**config.mk**
```make
export PLATFORM = ihp-sg13g2
export DESIGN_NAME = dat_crc_rx
export DESIGN_NICKNAME = d
export VERILOG_FILES = /design/src/rtl/dat_crc_rx.sv
export SDC_FILE = /design/constraint.sdc
export NUM_CORES = 1
export LEC_CHECK = 0
export BUFFER_PORTS_ARGS = -buffer_cell sg13g2_buf_2
export CAP_MARGIN = 20
export CORE_ASPECT_RATIO = 1.1
export CORE_MARGIN = 22
export CORE_UTILIZATION = 66
export DETAILED_ROUTE_END_ITERATION = 10
export GPL_ROUTABILITY_DRIVEN = 0
export PLACE_DENSITY = 0.88
export SYNTH_ARGS = -nofsm -noshare
export SYNTH_HDL_FRONTEND = slang
export SYNTH_SLANG_ARGS = --single-unit
```
**constraint.sdc**
```tcl
create_clock -name iclk -period 2 [get_ports iclk]
set_clock_uncertainty 0.1 [all_clocks]
set_input_delay 0.4 -clock iclk [delete_from_list [all_inputs] [get_ports iclk]]
set_output_delay 0.4 -clock iclk [all_outputs]
set_load 0.1 [all_outputs]
```
**src/rtl/dat_crc_rx.sv**
```systemverilog
// dat_crc_rx: receives one block from a serial DAT line.
// Waits for a start bit, takes BLOCK_BYTES data bytes MSB first while
// running a CRC16 (x^16+x^12+x^5+1, init 0) over them, then takes the
// 16-bit CRC and the end bit from the line and reports the result.
//
// Ports:
//   iclk        clock, all logic on its rising edge
//   irst        synchronous active-high reset
//   istart      arms reception of one block (honoured only in IDLE)
//   ien         bit strobe; idat is sampled only when ien=1
//   idat        serial DAT line, MSB first
//   obyte       last completed data byte
//   obyte_valid one-cycle pulse, obyte valid
//   obusy       high in every state except IDLE
//   odone       one-cycle pulse at block completion
//   ocrc_err    received CRC differed from computed CRC
//   oend_err    end bit sampled as 0
//   otimeout    no start bit within TIMEOUT strobes
module dat_crc_rx #(
    parameter int unsigned BLOCK_BYTES = 512,
    parameter logic [15:0] TIMEOUT     = 16'hFFFF
) (
    input  logic       iclk,
    input  logic       irst,
    input  logic       istart,
    input  logic       ien,
    input  logic       idat,
    output logic [7:0] obyte,
    output logic       obyte_valid,
    output logic       obusy,
    output logic       odone,
    output logic       ocrc_err,
    output logic       oend_err,
    output logic       otimeout
);

    localparam int unsigned     NBITS    = BLOCK_BYTES * 8;
    localparam int unsigned     CW       = $clog2(NBITS) + 1;
    localparam logic [CW-1:0]   LAST_BIT = CW'(NBITS - 1);
    localparam logic [15:0]     POLY     = 16'h1021;

    typedef enum logic [2:0] {
        IDLE,
        WAIT_START,
        DATA,
        CRC,
        END,
        DONE
    } state_t;

    state_t      state;
    state_t      state_nxt;

    logic [6:0]    byte_sr;
    logic [15:0]   crc;
    logic [15:0]   crc_nxt;
    logic [15:0]   rx_crc;
    logic [15:0]   wait_cnt;
    logic [CW-1:0] bit_cnt;
    logic [3:0]    crc_cnt;
    logic          fb;

    assign fb      = idat ^ crc[15];
    assign crc_nxt = {crc[14:0], 1'b0} ^ ({16{fb}} & POLY);

    always_ff @(posedge iclk) begin
        if (irst) begin
            state <= IDLE;
        end else begin
            state <= state_nxt;
        end
    end

    always_comb begin
        state_nxt = state;
        obusy     = (state != IDLE);
        odone     = (state == DONE);
        case (state)
            IDLE: begin
                if (istart) begin
                    state_nxt = WAIT_START;
                end
            end
            WAIT_START: begin
                if (ien) begin
                    if (!idat) begin
                        state_nxt = DATA;
                    end else if (wait_cnt == TIMEOUT - 16'd1) begin
                        state_nxt = DONE;
                    end
                end
            end
            DATA: begin
                if (ien && bit_cnt == LAST_BIT) begin
                    state_nxt = CRC;
                end
            end
            CRC: begin
                if (ien && crc_cnt == 4'd15) begin
                    state_nxt = END;
                end
            end
            END: begin
                if (ien) begin
                    state_nxt = DONE;
                end
            end
            DONE: begin
                state_nxt = IDLE;
            end
            default: begin
                state_nxt = IDLE;
            end
        endcase
    end

    always_ff @(posedge iclk) begin
        if (irst) begin
            byte_sr     <= '0;
            crc         <= '0;
            rx_crc      <= '0;
            wait_cnt    <= '0;
            bit_cnt     <= '0;
            crc_cnt     <= '0;
            obyte       <= '0;
            obyte_valid <= 1'b0;
            ocrc_err    <= 1'b0;
            oend_err    <= 1'b0;
            otimeout    <= 1'b0;
        end else begin
            obyte_valid <= 1'b0;
            case (state)
                IDLE: begin
                    if (istart) begin
                        byte_sr  <= '0;
                        crc      <= '0;
                        rx_crc   <= '0;
                        wait_cnt <= '0;
                        bit_cnt  <= '0;
                        crc_cnt  <= '0;
                        ocrc_err <= 1'b0;
                        oend_err <= 1'b0;
                        otimeout <= 1'b0;
                    end
                end
                WAIT_START: begin
                    // The start bit itself never enters the CRC.
                    if (ien && idat) begin
                        wait_cnt <= wait_cnt + 16'd1;
                        if (wait_cnt == TIMEOUT - 16'd1) begin
                            otimeout <= 1'b1;
                        end
                    end
                end
                DATA: begin
                    if (ien) begin
                        byte_sr <= {byte_sr[5:0], idat};
                        crc     <= crc_nxt;
                        bit_cnt <= bit_cnt + 1'b1;
                        if (bit_cnt[2:0] == 3'd7) begin
                            obyte       <= {byte_sr, idat};
                            obyte_valid <= 1'b1;
                        end
                    end
                end
                CRC: begin
                    // Computed CRC stays frozen while the received one shifts in.
                    if (ien) begin
                        rx_crc  <= {rx_crc[14:0], idat};
                        crc_cnt <= crc_cnt + 4'd1;
                    end
                end
                END: begin
                    // CRC compare is registered on the edge entering DONE so
                    // both error flags are already valid while odone is high.
                    if (ien) begin
                        oend_err <= ~idat;
                        ocrc_err <= (rx_crc != crc);
                    end
                end
                default: begin
                end
            endcase
        end
    end

endmodule

```
After elaboration in Yosys (flattened, before gate mapping) --
Index checks and enable logic that the tools add are counted.
Storage, ports and cells: input port bits 5, register bits after elaboration 87, output and inout bits 14, word-level logic and storage cells 90
Operators by class: multiplexer cells 33, reduce and logical (&&, ||, !) cells 17, add/sub/neg operators 3, bitwise operators 5, equal/unequal tests 20
Operator list (count):
- case mux 16 bit (2 select lines) | 3
- 2-to-1 mux 16 bit | 4
- 2-to-1 mux 13 bit | 2
- case mux 13 bit (2 select lines) | 1
- 2-to-1 mux 3 bit | 7
- inequality test 2 bit (second input constant) | 9
- adder 16 x 1 -> 16 bit (second input constant) | 1
- equality test 16 bit (second input constant) | 1
- inequality test 16 bit | 1
- XOR 16 x 13 -> 16 bit | 1
- case mux 3 bit (5 select lines) | 1
- AND reduction 3 bit | 5
- 2-to-1 mux 7 bit | 2
- case mux 7 bit (2 select lines) | 1
- adder 13 x 1 -> 13 bit (second input constant) | 1
- equality test 13 x 12 -> 1 bit (second input constant) | 1
- equality test 3 bit (second input constant) | 3
- 2-to-1 mux 4 bit | 2
- case mux 4 bit (2 select lines) | 1
- nonzero test 2 bit | 4
- equality test 3 x 2 -> 1 bit (second input constant) | 2
- 2-to-1 mux 1 bit | 6
- case mux 1 bit (2 select lines) | 3
- AND reduction 6 bit | 1
- other kinds (11) | 15

Depth between registers and ports, before layout --
Gate-level depths: netlist of the first run.
depth in word-level cells 5, depth in mapped cells 8, depth with buffers taken out 5

Least setup slack after synthesis of the first run --
Ideal clock, no wire load.
path type input to register, from input port ien, to register wait_cnt[12], setup time 0.124 ns, path buffers 3, required time 1.776 ns, path slack 0.580 ns, cell stages on the path 8, arrival 1.196 ns, path through buf_4 > nand3_1 > a21o_1 > buf_2 > buf_4 > nor4_1 > xnor2_1 > nor2_1
Between the ends: longest elaborated chain between the ends 3
RTL lines:
- from (decl) | RTL line 26 | input logic ien,
- logical AND 1 bit | RTL line 148 | if (ien && idat) begin
- inequality test 2 bit (no line)
- AND reduction 3 bit (no line)
- to (signal assigned) | RTL line 149 | wait_cnt <= wait_cnt + 16'd1;
- to (decl) | RTL line 58 | logic [15:0] wait_cnt;
No other way between the ends. A chain may end at the register's enable or synchronous reset.

Worst setup path after layout of the first run --
from register state[2], to output port odone
Between the ends: longest elaborated chain between the ends 1
RTL lines:
- from (decl) | RTL line 51 | state_t state;
- from (signal assigned) | RTL line 70 | state <= state_nxt;
- equality test 3 bit | RTL line 77 | odone = (state == DONE);
- to (decl) | RTL line 31 | output logic odone,
No other way between the ends.

==> results.yml, run 1 <==
die:
  nWellTaps: 0
  initial_utilization_pct: 68.57
  ioPinCount: 19
  die_area_mm2: 0.02428
  rows: 30
  core_area_mm2: 0.01203
  die_w_um: 150.6
  fp.dieH_um: 161.3
timing:
  fin_setup_tns_ns: 0
  setup_viol: 0
  rsz0062_at_grt: "false"
  drv_fanout: 1
  worst_pin_slew_ns: 0.4063
  relSlewSlack_pct: 83.80
  hold_violations: 0
  fin_crit_ns: 1.751
  drv_slew: 0
  max_freq_mhz: 571.1
  timing.final.crit_share_pct: 87.56
global_routing:
  grtUsagemetal4_pct: 0
  grt_max_degree: 17
  gr-usage-metal2_pct: 22.38
  gr-total-overflow: 0
  use_metal3_pct: 10.05
  grt_antenna_before_repair: 0
  grt.total_usage_pct: 7.765
  grt_pass1_wl_mm: 21.97
  grt_pass1_vias: 3620
  top_usage_layer: "Metal2"
outcome:
  status: "finished, violations left"
  violations: "max-fanout violations"
placed_design:
  placedCellCount: 605
  portBuffers: 18
  dp_hpwl_mm: 10.22
setup_path:
  r2r_start: "state[1]$_SDFFE_PP0P_"
  startpoint_type: "flip-flop"
  r2r_slack_ns: 0.42
  endpoint_kind: "primary output"
  reg2reg_depth: 7
  cp_max_fo: 7
  arrival_ns: 1.25
  r2r-end: "rx_crc[6]$_SDFFE_PP0P_"
  worstSetupPathType: "reg -> out"
  worstPathRequired_ns: 1.50
power:
  p_seq_share_pct: 58.1
  p_sw_mw: 0.9495
  p_leak_nw: 215.7
  total_power_mw: 4.159
  switching_share_pct: 22.83
  powerDensity_mw_per_mm2: 444.7
  clockPowerShare_pct: 25.6
  p_int_mw: 3.210
  p_comb_share_pct: 16.4
  max-vdd-ir-drop_v: 0.005801
route:
  wirelength_mm: 13.37
  drc: 0
  wire_per_inst_um: 21.19
  drtIter0Drc: 265
  ant_nets: 0
  drt-pass1-iter-count: 4
  vias: 3811
  via_per_inst: 6.040
layout:
  fin_nets: 629
  nFillCells: 490
  multi_input_area_mm2: 0.003435
  regArea_mm2: 0.004262
  antenna_cells: 0
  drive_gt1_share_pct: 6.973
  syn2layout_area_growth_pct: 13.40
  final_cells: 631
min_path:
  worst_hold_path_type: "reg -> reg"
  hold_start: "otimeout$_SDFFE_PP0P_"
  worstHoldEndpoint: "otimeout$_SDFFE_PP0P_"
  hold_depth: 2
clocking:
  cts_setup_buffers: 0
  cts_buffer_depth: 2
  cts-root-buf: "buf_4"
  cts_resized: 0
  clkSinkCount: 87
  cts_made_buffers: 17
  holdBufCountCts: 0
  clkTransAtPathRegs_ns: 0.04
  clock_latency_ns: 0.33
  htreeDepth: 4
  cts_tree: "done"
flow_run:
  cap_viol_max_count: 0
synthesis:
  ys_warn_count: 1
  synth_area_mm2: 0.008248
  yosysSeqAreaShare_pct: 51.68
  synth_cells: 497
  ys_types: 36
  avgSynthCellArea_um2: 16.60
  ys_ff_latch: 87
  yosys_most_used_dff: "dfrbpq_1"
## area by class of cell
class | count | area share, %
Clock buffer | 17 | 4.190
Clock inverter | 9 | 0.5238
Inverter | 14 | 0.8147
Multi-Input combinational cell | 352 | 36.72
Sequential cell | 87 | 45.57
Tie cell | 87 | 6.751
Timing Repair Buffer | 65 | 5.432
## worst max path at each step
| stage | cells after the start | endpoint | start | slack, ns |
|---|---|---|---|---|
| floorplan | 8 | wait_cnt[12]$_SDFFE_PP0P_ | ien | 0.58 |
| global placement | 7 | wait_cnt[10]$_SDFFE_PP0P_ | ien | 0.43 |
| detailed placement | 7 | crc[5]$_SDFFE_PP0P_ | ien | 0.36 |
| CTS | 4 | odone | state[2]$_SDFFE_PP0P_ | 0.25 |
| global route | 4 | odone | state[2]$_SDFFE_PP0P_ | 0.16 |
| finish | 4 | odone | state[2]$_SDFFE_PP0P_ | 0.25 |
## cell usage in the layout, fill, tap and decap left out
cell type / n
nand3_1: 15
a221oi_1: 2
a21o_1: 4
nor3_2: 1
or2_1: 4
xnor2_1: 28
and4_1: 1
nor2_2: 2
buf_4: 1
or3_2: 1
a22oi_1: 24
nand3b_1: 8
nor3_1: 8
or4_1: 2
nand2b_1: 6
tiehi: 87
and3_1: 1
buf_1: 45
dfrbpq_1: 87
or3_1: 2
buf_2: 20
nand2_1: 44
nand4_1: 31
xor2_1: 3
mux2_1: 4
nor2_1: 62
a21oi_1: 53
and2_1: 7
a21oi_2: 1
or4_2: 1
nor4_1: 9
inv_1: 23
or2_2: 1
nor2b_1: 9
buf_8: 16
o21ai_1: 18
## sequential cells by signal (all words and copies together), names as in the netlist
signal and count:
rx_crc 16, crc_cnt 4, state 3, obyte 8, otimeout 1, wait_cnt 16
ocrc_err 1, bit_cnt 13, obyte_valid 1, oend_err 1, crc 16, byte_sr 7
## stage by stage
stage | instance area, um^2 | setup WS, ns | hold WS (ns) | utilization [%]
after floorplan | 8872 | 0.5800 | 0.1737 | -
after global placement | 8912 | 0.4296 | 0.1859 | 74.09
after detailed placement | 8912 | 0.3582 | 0.1851 | 74.09
after CTS | 9353 | 0.2469 | 0.1938 | 77.75
after global routing | 9353 | 0.1621 | 0.2164 | 77.75
final | 9353 | 0.2488 | 0.1895 | 77.75
## Yosys cell counts (6+ instances only)
master	instances	share of area, %
a21oi_1	53	5.8
a22oi_1	24	3.2
and2_1	7	0.77
buf_1	23	2.0
buf_2	8	0.88
buf_4	6	1.1
buf_8	6	1.7
dfrbpq_1	87	52
inv_1	14	0.92
nand2_1	44	3.9
nand2b_1	6	0.66
nand3_1	15	1.6
nand3b_1	8	1.2
nand4_1	31	4.1
nor2_1	62	5.5
nor2b_1	9	0.99
nor3_1	8	0.88
nor4_1	9	1.2
o21ai_1	18	2.0
xnor2_1	28	4.9
## logic make-up (layout without fill, tap and decap cells)
group	count (synthesis)	in the layout	share of synthesized area, %
AND/OR/NAND/NOR	215	215	23.19
AO/OA/AOI/OAI	102	102	12.11
buffers and inverters	57	105	6.600
other	1	87	0.08800
flip-flops	87	87	51.68
multiplexers	4	4	0.8800
XOR/XNOR	31	31	5.456
## power groups by stage
| stage | clock network, mW | logic (mW) | registers (mW) |
|---|---|---|---|
| 2_1_floorplan | 0 | 0.579 | 2.43 |
| 3_3_place_gp | 0 | 0.640 | 2.44 |
| 3_5_place_dp | 0 | 0.661 | 2.44 |
| 4_1_cts | 1.08 | 0.666 | 2.41 |
| 5_1_grt | 1.14 | 0.741 | 2.41 |
| 6_report | 1.06 | 0.681 | 2.41 |
## layer usage
layer / vias to the layer above / routed length (um)
Metal3: 119 / 4889
Metal1: 1973 / -
Metal4: 0 / 533
Metal2: 1719 / 7947
Metal5: - / 0
## worst max-delay path, cell delays in order (launching register included)
cell      delay (ns)
dfrbpq_1        0.21
buf_1           0.16
nor2b_1         0.19
and2_1          0.13
buf_2           0.22
Note: power is estimated with default switching activity, not from simulation.
==> inputs of run 2 (changes only) <==
--- a/constraint.sdc
+++ b/constraint.sdc
@@ -3,3 +3,3 @@
 set_input_delay 0.4 -clock iclk [delete_from_list [all_inputs] [get_ports iclk]]
 set_output_delay 0.4 -clock iclk [all_outputs]
-set_load 0.1 [all_outputs]
+set_load 0.05 [all_outputs]
==> run 2 against run 1 <==
Net effect: the flow still finishes with violations (max-fanout violations); worst hold slack improved by 0.0082 ns; global-route usage rose by 0.050 points; design area stayed put; critical endpoint unchanged.
==> results.yml, run 2 (synthesis gave the netlist of run 1 again) <==
layout:
  fin_util_pct: 77.75
  fin_nets: 629
  mostFrequentLayoutCells: "87 x dfrbpq_1, 87 x tiehi, 62 x nor2_1"
  final_cells: 631
  drive_gt1_share_pct: 6.973
  syn2layout_area_growth_pct: 13.40
  top_regs: "crc: 16 flops, rx_crc: 16 flops, wait_cnt: 16 flops"
  finalInstanceArea_mm2: 0.009353
  antenna_cells: 0
global_routing:
  grt.total_usage_pct: 7.815
  use_metal3_pct: 9.828
  grt_pass1_wl_mm: 21.95
  grt_antenna_before_repair: 0
  gr-total-overflow: 0
  grt_max_degree: 17
  grt_pass1_vias: 3650
  grtUsagemetal4_pct: 0.1701
  gr-usage-metal2_pct: 22.72
  top_usage_layer: "Metal2"
setup_path:
  r2r-end: "rx_crc[5]$_SDFFE_PP0P_"
  endpoint_kind: "primary output"
  startpoint_type: "flip-flop"
  reg2reg_depth: 7
  worstPathRequired_ns: 1.50
  arrival_ns: 1.16
  r2r_start: "state[1]$_SDFFE_PP0P_"
  startpoint: "state[2]$_SDFFE_PP0P_"
  cp_max_fo: 8
  worstSetupPathType: "reg -> out"
  r2r_slack_ns: 0.42
timing:
  max_freq_mhz: 602.2
  fin_crit_ns: 1.661
  rsz0062_at_grt: "false"
  timing.final.crit_share_pct: 83.03
  holdWs_ns: 0.1977
  hold_violations: 0
  fin_setup_tns_ns: 0
  setup_ws_ns: 0.3394
  worst_pin_slew_ns: 0.3792
  relSlewSlack_pct: 84.88
  setup_viol: 0
  drv_fanout: 1
  drv_slew: 0
die:
  ioPinCount: 19
  die_w_um: 150.6
  initial_utilization_pct: 68.57
  nWellTaps: 0
  fp.dieH_um: 161.3
  die_area_mm2: 0.02428
  core_area_mm2: 0.01203
  rows: 30
min_path:
  worstHoldEndpoint: "otimeout$_SDFFE_PP0P_"
  worst_hold_path_type: "reg -> reg"
  hold_start: "otimeout$_SDFFE_PP0P_"
  hold_depth: 2
placed_design:
  dp_hpwl_mm: 10.31
  place_ws_ns: 0.3490
  dpl-instance-area_mm2: 0.008912
  placedCellCount: 605
  portBuffers: 18
route:
  vias: 3771
  wire_per_inst_um: 21.26
  drt-pass1-iter-count: 4
  via_per_inst: 5.976
  ant_nets: 0
  wirelength_mm: 13.41
  drtIter0Drc: 237
  drc: 0
power:
  powerDensity_mw_per_mm2: 439.7
  max-vdd-ir-drop_v: 0.006170
  total_power_mw: 4.113
  p_leak_nw: 209.4
clocking:
  holdBufCountCts: 0
  cts_setup_buffers: 0
  clock_latency_ns: 0.33
  htreeDepth: 4
  cts_resized: 0
  clkTransAtPathRegs_ns: 0.04
  cts_tree: "done"
  cts_made_buffers: 17
  clkSinkCount: 87
  cts-root-buf: "buf_4"
  cts_buffer_depth: 2
outcome:
  violations: "max-fanout violations"
  status: "finished, violations left"
flow_run:
  cap_viol_max_count: 0
==> run 2: cell counts in the layout (fill, tap and decap cells not counted) <==
No cell type changed its count.
==> run 2: per-layer routing <==
metal   wire length [um]  part of all wire, %
Metal5                 0                    0
Metal4               628                  4.7
Metal2              7982                   60
Metal3              4804                   36
==> run 2: worst max-delay path: stages, from the launching register on <==
cell and delay [ns]:
dfrbpq_1 0.19, buf_1 0.17, nor2b_1 0.20, and2_1 0.13
buf_2 0.15
==> run 2: area by class of cell <==
type                    instances  area (um^2)
repair buffers                 65        508.0
inverters                      14        76.20
clock buffers                  17        391.9
tie cells                      87        631.4
multi-input cells             352         3435
flip-flops and latches         87         4262
fillers                       526         2676
clock inverters                 9        48.99
==> run 2: how the worst max path moves through the flow <==
stage / cells past startpoint / slack (ns) / end
2_1_floorplan: 8 / 0.58 / wait_cnt[12]$_SDFFE_PP0P_
3_3_place_gp: 7 / 0.43 / wait_cnt[10]$_SDFFE_PP0P_
3_5_place_dp: 7 / 0.35 / crc[5]$_SDFFE_PP0P_
4_1_cts: 4 / 0.32 / odone
5_1_grt: 4 / 0.26 / odone
6_report: 4 / 0.34 / odone
==> run 2: report_power, final <==
group	internal, mW	total [mW]	switching [mW]
combinational	0.202	0.642	0.440
clock	0.616	1.06	0.441
sequential	2.39	2.41	0.0215
==> inputs of run 3 (changes only) <==
- CORE_UTILIZATION: 66 -> 61
- PLACE_DENSITY: 0.88 -> 0.82
- clock period: 2 -> 1.6 ns (I/O delays scaled with it)
==> run 3 against run 2 <==
Net effect: the flow still finishes with violations (max-fanout violations); clock power rose by 24%; register-to-register slack got worse by 0.27 ns; total power rose by 25%; largest power group unchanged; critical path type unchanged; first-iteration DRC count rose by 38%; wire length fell by 0.91%; non-clock buffer count rose by 4; clock-buffer cell count did not move; largest cell class unchanged; critical path depth did not move; sequential power rose by 26%; design area rose by 0.50%; global-route usage fell by 0.42 points; utilization fell by 7.4 points.
==> results.yml, run 3 (synthesis gave the netlist of run 1 again) <==
clocking:
  htreeDepth: 4
  clkTransAtPathRegs_ns: 0.03
  cts_tree: "done"
  cts_setup_buffers: 0
  cts_made_buffers: 17
  cts-root-buf: "buf_4"
  cts_buffer_depth: 2
  clkSinkCount: 87
  clock_latency_ns: 0.33
timing:
  worst_pin_slew_ns: 0.3574
  relSlewSlack_pct: 85.74
  rsz0062_at_grt: "false"
  hold_violations: 0
  drv_fanout: 1
  max_freq_mhz: 662.5
  timing.final.crit_share_pct: 94.34
  fin_setup_tns_ns: 0
  setup_viol: 0
  fin_crit_ns: 1.509
  holdWs_ns: 0.1773
  drv_slew: 0
layout:
  drive_gt1_share_pct: 8.031
  mostFrequentLayoutCells: "87 x tiehi, 86 x dfrbpq_1, 62 x nor2_1"
  syn2layout_area_growth_pct: 13.97
  final_common_cell: "tiehi"
  nFillCells: 636
  top_regs: "crc: 16 flops, rx_crc: 16 flops, wait_cnt: 16 flops"
  fin_util_pct: 70.39
  fin_nets: 633
  antenna_cells: 0
power:
  powerDensity_mw_per_mm2: 547.7
  switching_share_pct: 21.96
  p_seq_share_pct: 58.8
  clockPowerShare_pct: 25.4
  p_leak_nw: 286.1
  p_sw_mw: 1.131
  max-vdd-ir-drop_v: 0.004590
  p_comb_share_pct: 15.8
  p_int_mw: 4.018
global_routing:
  grt_pass1_vias: 3676
  grt_max_degree: 17
  grt.total_usage_pct: 7.399
  grt_antenna_before_repair: 0
  gr-total-overflow: 0
  grt_pass1_wl_mm: 22.20
flow_run:
  cap_viol_max_count: 0
setup_path:
  startpoint: "state[2]$_SDFFE_PP0P_"
  cp_max_fo: 7
  path_cells: "buf_2 -> nor2b_1 -> and2_1 -> buf_4"
  worstSetupPathType: "reg -> out"
  critical_path.max_stage_delay_ns: 0.23
  arrival_ns: 1.09
  endpoint_kind: "primary output"
  crit_family: "simple AND/OR/NAND/NOR gates"
  r2r_slack_ns: 0.15
  path_buf_inv: 2
  startpoint_type: "flip-flop"
  slowest_stage: "dfrbpq_2"
  worstPathRequired_ns: 1.18
  r2r_start: "wait_cnt[4]$_SDFFE_PP0P_"
outcome:
  violations: "max-fanout violations"
  status: "finished, violations left"
die:
  initial_utilization_pct: 61.77
  die_w_um: 154.9
  die_area_mm2: 0.02570
  fp.dieH_um: 166.0
  nWellTaps: 0
  rows: 32
  core_area_mm2: 0.01335
  ioPinCount: 19
placed_design:
  portBuffers: 18
  dp_hpwl_mm: 10.31
route:
  drtIter0Drc: 326
  drt-pass1-iter-count: 4
  wl_metal4_um: 743
  metal3_length_mm: 4.833
  drc: 0
  via_per_inst: 5.934
  wirelength_mm: 13.29
  vias: 3768
  metal2Wirelength_mm: 7.696
  wire_per_inst_um: 20.93
  ant_nets: 0
min_path:
  worst_hold_path_type: "in -> reg"
  hold_start: "irst"
==> run 3: changes by cell type in the layout (fill, tap and decap cells not counted), sizes merged <==
cell	delta
buf	+4
==> run 3: power by group through the flow <==
stage	clock network (mW)	logic, mW	registers [mW]
floorplan	0	0.687	3.03
global placement	0	0.760	3.06
detailed placement	0	0.785	3.06
CTS	1.34	0.794	3.03
global route	1.43	0.882	3.03
finish	1.31	0.813	3.03
==> run 3: path summary, 6_finish.rpt <==
| kind | endpoint | depth (start not counted) |
|---|---|---|
| max reg2reg | state[0]$_SDFFE_PP0P_ | 5 |
| max | odone | 4 |
| min | bit_cnt[12]$_SDFFE_PP0P_ | 3 |
| min reg2reg | obyte[5]$_SDFFE_PP0P_ | 2 |
==> run 3: worst reg2reg max path, delay by kind of cell, from the launching register on <==
| family | cells | stage delay [ns] |
|---|---|---|
| AOI/OAI and AO/OA | 1 | 0.13 |
| DFF | 1 | 0.23 |
| muxes | 1 | 0.19 |
| and+or+nand+nor | 3 | 0.68 |
==> run 3: per-layer routing <==
layer	track usage, %	vias up	share of wire, %
Metal1	-	1973	-
Metal2	20.87	1647	58
Metal3	9.672	145	36
Metal4	0.3680	3	5.6
Metal5	0	-	0.14
==> run 3: what timing repair did <==
item | 4_1_cts | 5_1_grt
pin swaps | 0 | 0
resized for setup | 1 | 2
hold buffers | 0 | 0
endpoints found under the setup margin | 1 | 1
hold endpoints to repair | 0 | 0
==> run 3: final cells by class <==
class                   count  area, um^2  area share, %
tie cells                  87       631.4          6.717
flip-flops and latches     87        4264          45.36
multi-input cells         352        3435          36.54
clock buffers              17       391.9          4.169
clock inverters             9       48.99         0.5211
inverters                  14       76.20         0.8107
repair buffers             69       553.4          5.887
==> run 3: metrics by stage <==
step	total power [mW]	setup WS (ns)	instances	instance area [um^2]
after floorplan	3.718	0.2600	583	8872
after global placement	3.818	0.1733	609	8950
after detailed placement	3.843	0.1260	609	8950
after CTS	5.163	0.002852	635	9393
after global routing	5.339	0.01369	635	9400
final	5.149	0.09062	635	9400
